File: config.mk
export PLATFORM = asap7
export DESIGN_NAME = sensor_poll_sequencer_flat
export DESIGN_NICKNAME = d
export VERILOG_FILES = /design/src/rtl/sensor_poll_if.sv /design/src/rtl/sensor_poll_sequencer.sv /design/src/flat_wrapper.sv
export SDC_FILE = /design/constraint.sdc
export NUM_CORES = 1
export LEC_CHECK = 0
export BUFFER_PORTS_ARGS = -buffer_cell BUFx3_ASAP7_75t_R
export CAP_MARGIN = 20
export CORE_MARGIN = 1
export CORE_UTILIZATION = 40
export CORNER = WC
export CTS_CLUSTER_DIAMETER = 10
export DETAILED_ROUTE_END_ITERATION = 8
export PLACE_DENSITY = 0.58
export SLEW_MARGIN = 20
export SYNTH_ARGS = -nofsm -noshare
export SYNTH_HDL_FRONTEND = slang
export SYNTH_SLANG_ARGS = --single-unit
File: constraint.sdc
# times in ps, capacitances in fF
create_clock -name clk -period 550 [get_ports clk]
set_input_delay 27.5 -clock clk [delete_from_list [all_inputs] [get_ports clk]]
set_output_delay 27.5 -clock clk [all_outputs]
set_load 0.5 [all_outputs]
File: src/rtl/sensor_poll_if.sv
// Shared 4-phase req/ack bus between the poll sequencer (master) and the height sensors (slave).
interface sensor_poll_if;
   logic [1:0] sens_sel;
   logic       sens_req;
   logic       sens_ack;
   logic [7:0] sens_data;
   logic       sens_par;

   modport master (
      output sens_sel, sens_req,
      input  sens_ack, sens_data, sens_par
   );

   modport slave (
      input  sens_sel, sens_req,
      output sens_ack, sens_data, sens_par
   );
endinterface

File: src/rtl/sensor_poll_sequencer.sv
// Polls four height sensors over one 4-phase bus and publishes a coherent set of readings.
// Optional build macro SENSOR_PARITY_EN adds an even-parity check on each captured reading.
//
// state  | meaning
// IDLE   | waiting for start_i; outputs hold last set
// REQ    | sens_req high, waiting for ack with timeout
// REL    | sens_req low, waiting for ack release
// COMMIT | copy shadow readings to outputs, raise drop_en
module sensor_poll_sequencer #(
   parameter int TIMEOUT_CYC = 255
) (
   input  logic                clk,
   input  logic                rst_n,
   input  logic                start_i,
   sensor_poll_if.master       bus,
   output logic [7:0]          sensor1_o,
   output logic [7:0]          sensor2_o,
   output logic [7:0]          sensor3_o,
   output logic [7:0]          sensor4_o,
   output logic                drop_en_o,
   output logic                busy_o,
   output logic                err_o
);

   localparam int CW = $clog2(TIMEOUT_CYC + 1);

   typedef enum logic [1:0] {
      ST_IDLE,
      ST_REQ,
      ST_REL,
      ST_COMMIT
   } state_t;

   state_t        state_q;
   logic [1:0]    sel_q;
   logic          req_q;
   logic [CW-1:0] cnt_q;
   logic [CW-1:0] cnt_d;
   logic [7:0]    shadow_q [4];
   logic [7:0]    sensor_q [4];
   logic          drop_en_q;
   logic          busy_q;
   logic          err_q;

   // Saturation is never reached: the round aborts when cnt_d hits TIMEOUT_CYC.
   assign cnt_d = cnt_q + CW'(1);

`ifdef SENSOR_PARITY_EN
   logic par_fail_q;
   logic par_bad;
   assign par_bad = ^{bus.sens_data, bus.sens_par};
`else
   logic par_fail_q;
   logic unused_par;
   assign par_fail_q = 1'b0;
   assign unused_par = bus.sens_par;
`endif

   always_ff @(posedge clk or negedge rst_n) begin
      if (!rst_n) begin
         state_q   <= ST_IDLE;
         sel_q     <= '0;
         req_q     <= 1'b0;
         cnt_q     <= '0;
         drop_en_q <= 1'b0;
         busy_q    <= 1'b0;
         err_q     <= 1'b0;
         for (int i = 0; i < 4; i++) begin
            shadow_q[i] <= '0;
            sensor_q[i] <= '0;
         end
`ifdef SENSOR_PARITY_EN
         par_fail_q <= 1'b0;
`endif
      end else begin
         case (state_q)
            ST_IDLE: begin
               if (start_i) begin
                  state_q <= ST_REQ;
                  sel_q   <= '0;
                  err_q   <= 1'b0;
                  cnt_q   <= '0;
                  req_q   <= 1'b1;
                  busy_q  <= 1'b1;
`ifdef SENSOR_PARITY_EN
                  par_fail_q <= 1'b0;
`endif
               end
            end
            ST_REQ: begin
               if (bus.sens_ack) begin
                  shadow_q[sel_q] <= bus.sens_data;
                  req_q           <= 1'b0;
                  state_q         <= ST_REL;
`ifdef SENSOR_PARITY_EN
                  if (par_bad) begin
                     par_fail_q <= 1'b1;
                     err_q      <= 1'b1;
                     drop_en_q  <= 1'b0;
                  end
`endif
               end else if (cnt_d == CW'(TIMEOUT_CYC)) begin
                  err_q     <= 1'b1;
                  drop_en_q <= 1'b0;
                  req_q     <= 1'b0;
                  busy_q    <= 1'b0;
                  state_q   <= ST_IDLE;
               end else begin
                  cnt_q <= cnt_d;
               end
            end
            ST_REL: begin
               if (!bus.sens_ack) begin
                  if (par_fail_q) begin
                     busy_q  <= 1'b0;
                     state_q <= ST_IDLE;
                  end else if (sel_q == 2'd3) begin
                     state_q <= ST_COMMIT;
                  end else begin
                     sel_q   <= sel_q + 2'd1;
                     cnt_q   <= '0;
                     req_q   <= 1'b1;
                     state_q <= ST_REQ;
                  end
               end
            end
            ST_COMMIT: begin
               for (int i = 0; i < 4; i++) sensor_q[i] <= shadow_q[i];
               drop_en_q <= 1'b1;
               busy_q    <= 1'b0;
               state_q   <= ST_IDLE;
            end
            default: state_q <= ST_IDLE;
         endcase
      end
   end

   assign bus.sens_sel = sel_q;
   assign bus.sens_req = req_q;
   assign sensor1_o    = sensor_q[0];
   assign sensor2_o    = sensor_q[1];
   assign sensor3_o    = sensor_q[2];
   assign sensor4_o    = sensor_q[3];
   assign drop_en_o    = drop_en_q;
   assign busy_o       = busy_q;
   assign err_o        = err_q;

endmodule
File: src/flat_wrapper.sv
// flat-port wrapper written by rule: the top's interface ports become plain ports
module sensor_poll_sequencer_flat 
#(
   parameter int TIMEOUT_CYC = 255
)
  (clk, rst_n, start_i, sensor1_o, sensor2_o, sensor3_o, sensor4_o, drop_en_o, busy_o, err_o, bus_sens_sel, bus_sens_req, bus_sens_ack, bus_sens_data, bus_sens_par);
  sensor_poll_if bus_i ();
  input  logic clk;
  input  logic rst_n;
  input  logic start_i;
  output logic [7:0] sensor1_o;
  output logic [7:0] sensor2_o;
  output logic [7:0] sensor3_o;
  output logic [7:0] sensor4_o;
  output logic drop_en_o;
  output logic busy_o;
  output logic err_o;
  output wire logic [$bits(bus_i.sens_sel)-1:0] bus_sens_sel;
  output wire logic [$bits(bus_i.sens_req)-1:0] bus_sens_req;
  input wire logic [$bits(bus_i.sens_ack)-1:0] bus_sens_ack;
  input wire logic [$bits(bus_i.sens_data)-1:0] bus_sens_data;
  input wire logic [$bits(bus_i.sens_par)-1:0] bus_sens_par;
  assign bus_sens_sel = bus_i.sens_sel;
  assign bus_sens_req = bus_i.sens_req;
  assign bus_i.sens_ack = bus_sens_ack;
  assign bus_i.sens_data = bus_sens_data;
  assign bus_i.sens_par = bus_sens_par;
  sensor_poll_sequencer #(.TIMEOUT_CYC(TIMEOUT_CYC)) u_core (.clk(clk), .rst_n(rst_n), .start_i(start_i), .bus(bus_i), .sensor1_o(sensor1_o), .sensor2_o(sensor2_o), .sensor3_o(sensor3_o), .sensor4_o(sensor4_o), .drop_en_o(drop_en_o), .busy_o(busy_o), .err_o(err_o));
endmodule
==> results of run 1 <==
final cells by class:
type	count	share of cell area
sequential	80	0.445
multi-input combinational	202	0.299
timing repair buffer	80	0.103
tie	80	0.0514
tap	86	0.0368
clock buffer	15	0.0315
inverter	48	0.0312
clock inverter	1	0.00150
flip-flops by register name, summed over array words and instances, names as in the netlist, 2 cells and up:
signal and cells:
u_core.sensor4_o 8, u_core.sensor2_o 8, u_core.state_q 2, u_core.bus.sens_sel 2
u_core.sensor3_o 8, u_core.shadow_q 32, u_core.cnt_q 8, u_core.sensor1_o 8
tightest hold or removal path: cells and delay by family:
kind	cells	cell delay [ps]
AO/OA/AOI/OAI	1	32
buffers and inverters	3	79
power groups by stage:
stage	registers (uW)	logic, uW	clock network, uW
floorplan	255	181	0
detailed placement	262	231	0
finish	258	233	106
CTS	259	235	108
global placement	262	229	0
global route	262	248	112
what timing repair did:
item                                   in CTS  in global routing
endpoints found under the hold margin      89                  1
hold buffers                               23                  1
setup buffers                               0                  0
logic make-up (layout without fill, tap and decap cells):
family / after synthesis / count (layout) / share of synthesized area
flops: 80 / 80 / 0.554
other cells: 1 / 80 / 0.000799
xor+xnor: 2 / 2 / 0.00586
simple gates: 110 / 110 / 0.186
compound gates: 90 / 90 / 0.181
buf+inv: 69 / 144 / 0.0729
layer usage:
layer  wire, um  global-route usage  share of wire
M7            0                   0              0
M6            0                   0              0
M5           45              0.0335          0.045
M4           71              0.0204          0.071
M3          473               0.128           0.47
M2          410               0.160           0.41
worst min path at each step:
stage | from | end | slack (ps) | depth (start not counted)
after detailed placement | rst_n | u_core.sensor2_o[3]$_DFFE_PN0P_ | 40 | 1
after floorplan | rst_n | u_core.bus.sens_req$_DFFE_PN0P_ | -0.7 | 0
after global placement | bus_sens_data[7] | u_core.shadow_q[31]$_DFFE_PN0P_ | 68 | 2
after global routing | bus_sens_data[7] | u_core.shadow_q[31]$_DFFE_PN0P_ | 12 | 4
final | bus_sens_data[7] | u_core.shadow_q[31]$_DFFE_PN0P_ | 19 | 4
after CTS | bus_sens_ack | u_core.err_o$_DFFE_PN0P_ | 1 | 4
cell usage in the layout (no fill, tap or decap), types with 3 or more instances in the layout:
cell,instances
AND2x2,6
AND4x1,4
AO21x1,12
AOI211x1,3
AOI21x1,3
BUFx10,6
BUFx2,27
BUFx3,49
BUFx4,9
DFFASRHQNx1,80
INVx1,46
NAND2x1,59
NOR2x1,15
OA21x2,60
OR2x2,5
OR3x1,8
OR4x1,5
OR5x1,3
TIEHIx1,80
metrics by stage:
step | worst slack [ps] | power, uW | hold WS, ps | util | cells
3_3_place_gp | 92.7 | 491 | 67.8 | 0.470 | 550
4_1_cts | 89.8 | 601 | 1.30 | 0.502 | 591
6_report | 90.0 | 596 | 18.9 | 0.503 | 592
3_5_place_dp | 92.4 | 493 | 40.2 | 0.474 | 552
5_1_grt | 74.2 | 622 | 12.2 | 0.503 | 592
2_1_floorplan | 148 | 436 | -0.748 | - | 431
==> flow_summary.json, run 1 <==
{
  "outcome": "finished clean",
  "cpLargestDelayFamily": "flip-flops",
  "nets": 514,
  "rows": 43,
  "port-buffer-count": 49,
  "grt_pass1_vias": 3371,
  "cts_tree": "built",
  "drtPass1Iterations": 3,
  "crit_arrival_ps": 530,
  "worst_pin_slew_ps": 228,
  "period_needed_ps": 460,
  "multi_input_area_um2": 20.4,
  "grt-ovfl-total": 0,
  "wl_per_cell_um": 1.69,
  "combPwrFrac": 0.390,
  "endpoint": "u_core.cnt_q[1]$_DFFE_PN0P_",
  "ir_worst_vdd_mv": 2.38,
  "cts_resized": 0,
  "yosysUniqueCellTypes": 35,
  "detail-route-antenna-nets": 0,
  "wirelength_um": 1000,
  "path_buf_inv": 1,
  "yosysSeqAreaShare": 0.554,
  "gp_congestion": 0.521,
  "ios": 51,
  "die_h_um": 13.7,
  "hold_class": "input pin to flip-flop",
  "setup_viol": 0,
  "drtIter0Drc": 113,
  "start_util": 0.404,
  "track_usage": 0.0691,
  "n_antenna_cell": 0,
  "r2r_setup_slack_ps": 90,
  "drc": 0,
  "cts.reportedPaths.clkPinSlew_ps": 36,
  "syn_inst": 352,
  "via_per_inst": 5.99,
  "max_stage_delay_ps": 137,
  "max-cap-violations": 0,
  "r2r-start": "u_core.state_q[1]$_DFFE_PN0P_",
  "synth-async-reset-ratio": 1.00,
  "synth_flop_cell": "DFFASRHQNx1",
  "fmax_ghz": 2.17,
  "clockRootBuffer": "BUFx4",
  "coreArea_um2": 135,
  "crit_chain": "BUFx2, AOI21x1, AO221x1, AND5x1, OR3x1",
  "numCtsBuffers": 9,
  "rr_worst_depth": 5,
  "ys_seq_elements": 80,
  "internal-power_uw": 407,
  "crit_path_end_kind": "flip-flop",
  "synthTopCellsByArea": "DFFASRHQNx1 55%, OA21x2 11%, NAND2x1 9.4%",
  "worstSkewPairLatency_ps": 93,
  "grt_first_pass_wirelength_um": 1660,
  "worst_ep_required_time_ps": 620,
  "fin_crit_sh": 0.836,
  "switching_power_uw": 189,
  "yosys-top-cells-count": "80 x DFFASRHQNx1, 60 x OA21x2, 59 x NAND2x1",
  "dp_hpwl_um": 668,
  "placed_area_um2": 64.1,
  "yosysWarningCount": 1,
  "seqPwrFrac": 0.433,
  "clk_path_buf_depth": 2,
  "synth_top_area_share": 0.554,
  "startpoint": "u_core.state_q[1]$_DFFE_PN0P_",
  "area_growth_pct": 24.4,
  "cts_sinks": 80,
  "crit_cells": 5,
  "drv_slew": 0,
  "p_clk_frac": 0.177,
  "die_area_um2": 188,
  "rsz0062_at_grt": "false",
  "dr_total_vias": 3546,
  "p_leak_uw": 0.629,
  "path_class": "flip-flop to flip-flop",
  "startpoint_type": "flip-flop",
  "report.final.hold_viol_count": 0,
  "yosys.area.top_type": "DFFASRHQNx1",
  "grt_max_degree": 67,
  "maxSlewHeadroom": 0.287,
  "seqCellArea_um2": 30.3,
  "syn_area_um2": 54.8,
  "timing.rr.end": "u_core.cnt_q[1]$_DFFE_PN0P_",
  "switching_share": 0.316,
  "syn_area_per_cell_um2": 0.156,
  "drive_gt1_frac": 0.354,
  "final.setup.tns_ps": 0,
  "yosysMostFrequentCell": "DFFASRHQNx1",
  "crit_fanout": 11,
  "die_w_um": 13.7,
  "stdcell_area_um2": 68.1,
  "fill_cells": 735,
  "skew_ps": 5.54,
  "cellPowerDensity_mw_per_mm2": 8760,
  "htree_levels": 3,
  "cpMaxStageDelayCell": "DFFASRHQNx1"
}
Note: power is estimated with default switching activity, not from simulation.
==> run 2: changes to the inputs <==
clock period = 430 ps   (was 550 ps; I/O delays follow)
==> run 2 against run 1 <==
Against the previous run:
- critical path depth did not move
- largest cell class unchanged
- worst hold slack got worse by 14 ps
- final area rose by 0.92%
- largest power group unchanged
- clock-buffer cell count fell by 1
- sequential share of layout area fell by 0.41 points
- sequential cell count did not move
- via count rose by 2.1%
==> flow_summary.json, run 2 (same netlist as run 1, synthesis figures left out) <==
{
  "outcome": "finished clean",
  "fill_cells": 732,
  "dp_hpwl_um": 676,
  "multi_input_area_um2": 20.4,
  "start_util": 0.404,
  "via_per_inst": 5.99,
  "switching_share": 0.319,
  "final.setup.tns_ps": 0,
  "switching_power_uw": 244,
  "largest_register": "u_core.shadow_q",
  "fin_crit_sh": 0.981,
  "nets": 527,
  "numCtsBuffers": 9,
  "wirelength_um": 1010,
  "gp_congestion": 0.518,
  "n_antenna_cell": 0,
  "p_clk_frac": 0.166,
  "hold_class": "input pin to async pin",
  "detail-route-antenna-nets": 0,
  "r2r-start": "u_core.cnt_q[6]$_DFFE_PN0P_",
  "die_h_um": 13.7,
  "p_leak_uw": 0.644,
  "fin_cells": 605,
  "grt_max_degree": 65,
  "maxSlewHeadroom": 0.289,
  "drtIter0Drc": 63,
  "seqPwrFrac": 0.426,
  "ir_worst_vdd_mv": 3.42,
  "setup_viol": 0,
  "worstSkewPairLatency_ps": 93,
  "drv_slew": 0,
  "cts.reportedPaths.clkPinSlew_ps": 38,
  "htree_levels": 3,
  "grt_pass1_vias": 3415,
  "seqCellArea_um2": 30.3,
  "track_usage": 0.0687,
  "largest_reg_flops": 32,
  "crit_fanout": 7,
  "timing.hold.ws_ps": 4.88,
  "startpoint": "u_core.cnt_q[6]$_DFFE_PN0P_",
  "period_needed_ps": 422,
  "placed_area_um2": 64.7,
  "cts_sinks": 80,
  "fmax_ghz": 2.37,
  "stdcell_area_um2": 68.7,
  "max_stage_delay_ps": 103,
  "cts_tree": "built",
  "path_class": "flip-flop to flip-flop",
  "internal-power_uw": 520,
  "cpLargestDelayFamily": "simple AND/OR/NAND/NOR gates",
  "cellPowerDensity_mw_per_mm2": 11100,
  "dr_total_vias": 3621,
  "combPwrFrac": 0.408,
  "startpoint_type": "flip-flop",
  "coreArea_um2": 135,
  "cpMaxStageDelayCell": "DFFASRHQNx1",
  "rows": 43,
  "clk_path_buf_depth": 2,
  "max-cap-violations": 0,
  "grt-ovfl-total": 0,
  "cpMostUsedCell": "OR4x1",
  "crit_chain": "OR4x1, OR4x1, OR4x1, NAND2x2, BUFx2",
  "ios": 51,
  "skew_ps": 6.13,
  "die_w_um": 13.7,
  "worst_pin_slew_ps": 227,
  "area_growth_pct": 25.5,
  "port-buffer-count": 49,
  "worst_ep_required_time_ps": 494,
  "r2r_setup_slack_ps": 8,
  "crit_path_end_kind": "flip-flop",
  "report.final.hold_viol_count": 0,
  "drive_gt1_frac": 0.372,
  "clockRootBuffer": "BUFx4",
  "grt_first_pass_wirelength_um": 1650,
  "drc": 0,
  "dp_cells": 564,
  "die_area_um2": 188,
  "path_buf_inv": 1,
  "wl_per_cell_um": 1.66,
  "finalPower_uw": 765,
  "mostFrequentLayoutCells": "80 x DFFASRHQNx1, 80 x TIEHIx1, 60 x OA21x2, 59 x NAND2x1, 55 x BUFx3",
  "drtPass1Iterations": 3,
  "crit_arrival_ps": 486
}
[run 2: cell count changes in the layout (fill, tap and decap cells not counted)]
cell | before | now
BUFx2 | 27 | 36
BUFx3 | 49 | 55
BUFx12f | 2 | 0
BUFx5 | 2 | 0
AO221x1 | 2 | 1
AO221x2 | 0 | 1
BUFx10 | 6 | 5
BUFx6f | 0 | 1
BUFx8 | 0 | 1
INVx3 | 0 | 1
[run 2: timing repair]
action	in CTS	in global routing
hold buffers	24	0
resized for setup	0	6
setup endpoints to repair	0	41
setup buffers	0	1
hold endpoints to repair	67	0
[run 2: worst paths after layout]
path | to | cells after the start
setup / recovery | u_core.err_o$_DFFE_PN0P_ | 5
hold / removal | u_core.sensor1_o[6]$_DFFE_PN0P_ | 4
setup reg to reg | u_core.err_o$_DFFE_PN0P_ | 5
hold reg to reg | u_core.sensor1_o[2]$_DFFE_PN0P_ | 2
max in group asynchronous | u_core.err_o$_DFFE_PN0P_ | 4
min in group clk | u_core.shadow_q[31]$_DFFE_PN0P_ | 4
[run 2: worst reg2reg max path, stage delays in order, from the launching register on]
cell and delay, ps:
DFFASRHQNx1 103, OR4x1 74, OR4x1 90, OR4x1 77, NAND2x2 22, BUFx2 27
[run 2: layout make-up]
cell class              instances  area share
clock inverters                 2     0.00255
flip-flops and latches         80       0.441
inverters                      48      0.0310
repair buffers                 93       0.113
multi-input cells             202       0.297
clock buffers                  14      0.0278
tie cells                      80      0.0509
well taps                      86      0.0365
[run 2: through the flow]
stage / utilization / setup slack [ps]
5_1_grt: 0.508 / -0.958
6_report: 0.508 / 8.20
3_3_place_gp: 0.478 / 13.1
3_5_place_dp: 0.478 / 11.7
2_1_floorplan: - / 27.9
4_1_cts: 0.506 / 3.58
[run 2: layer usage]
| layer | global-route usage | wire length, um |
|---|---|---|
| M5 | 0.0306 | 41 |
| M2 | 0.155 | 401 |
| M3 | 0.133 | 501 |
| M6 | 0 | 0 |
| M7 | 0 | 0 |
| M4 | 0.0196 | 62 |
[run 2: power by group through the flow]
stage          clock (uW)  combinational [uW]  sequential (uW)
2_1_floorplan           0                 231              327
3_3_place_gp            0                 304              331
3_5_place_dp            0                 307              331
4_1_cts               130                 311              326
5_1_grt               136                 331              330
6_report              127                 312              326
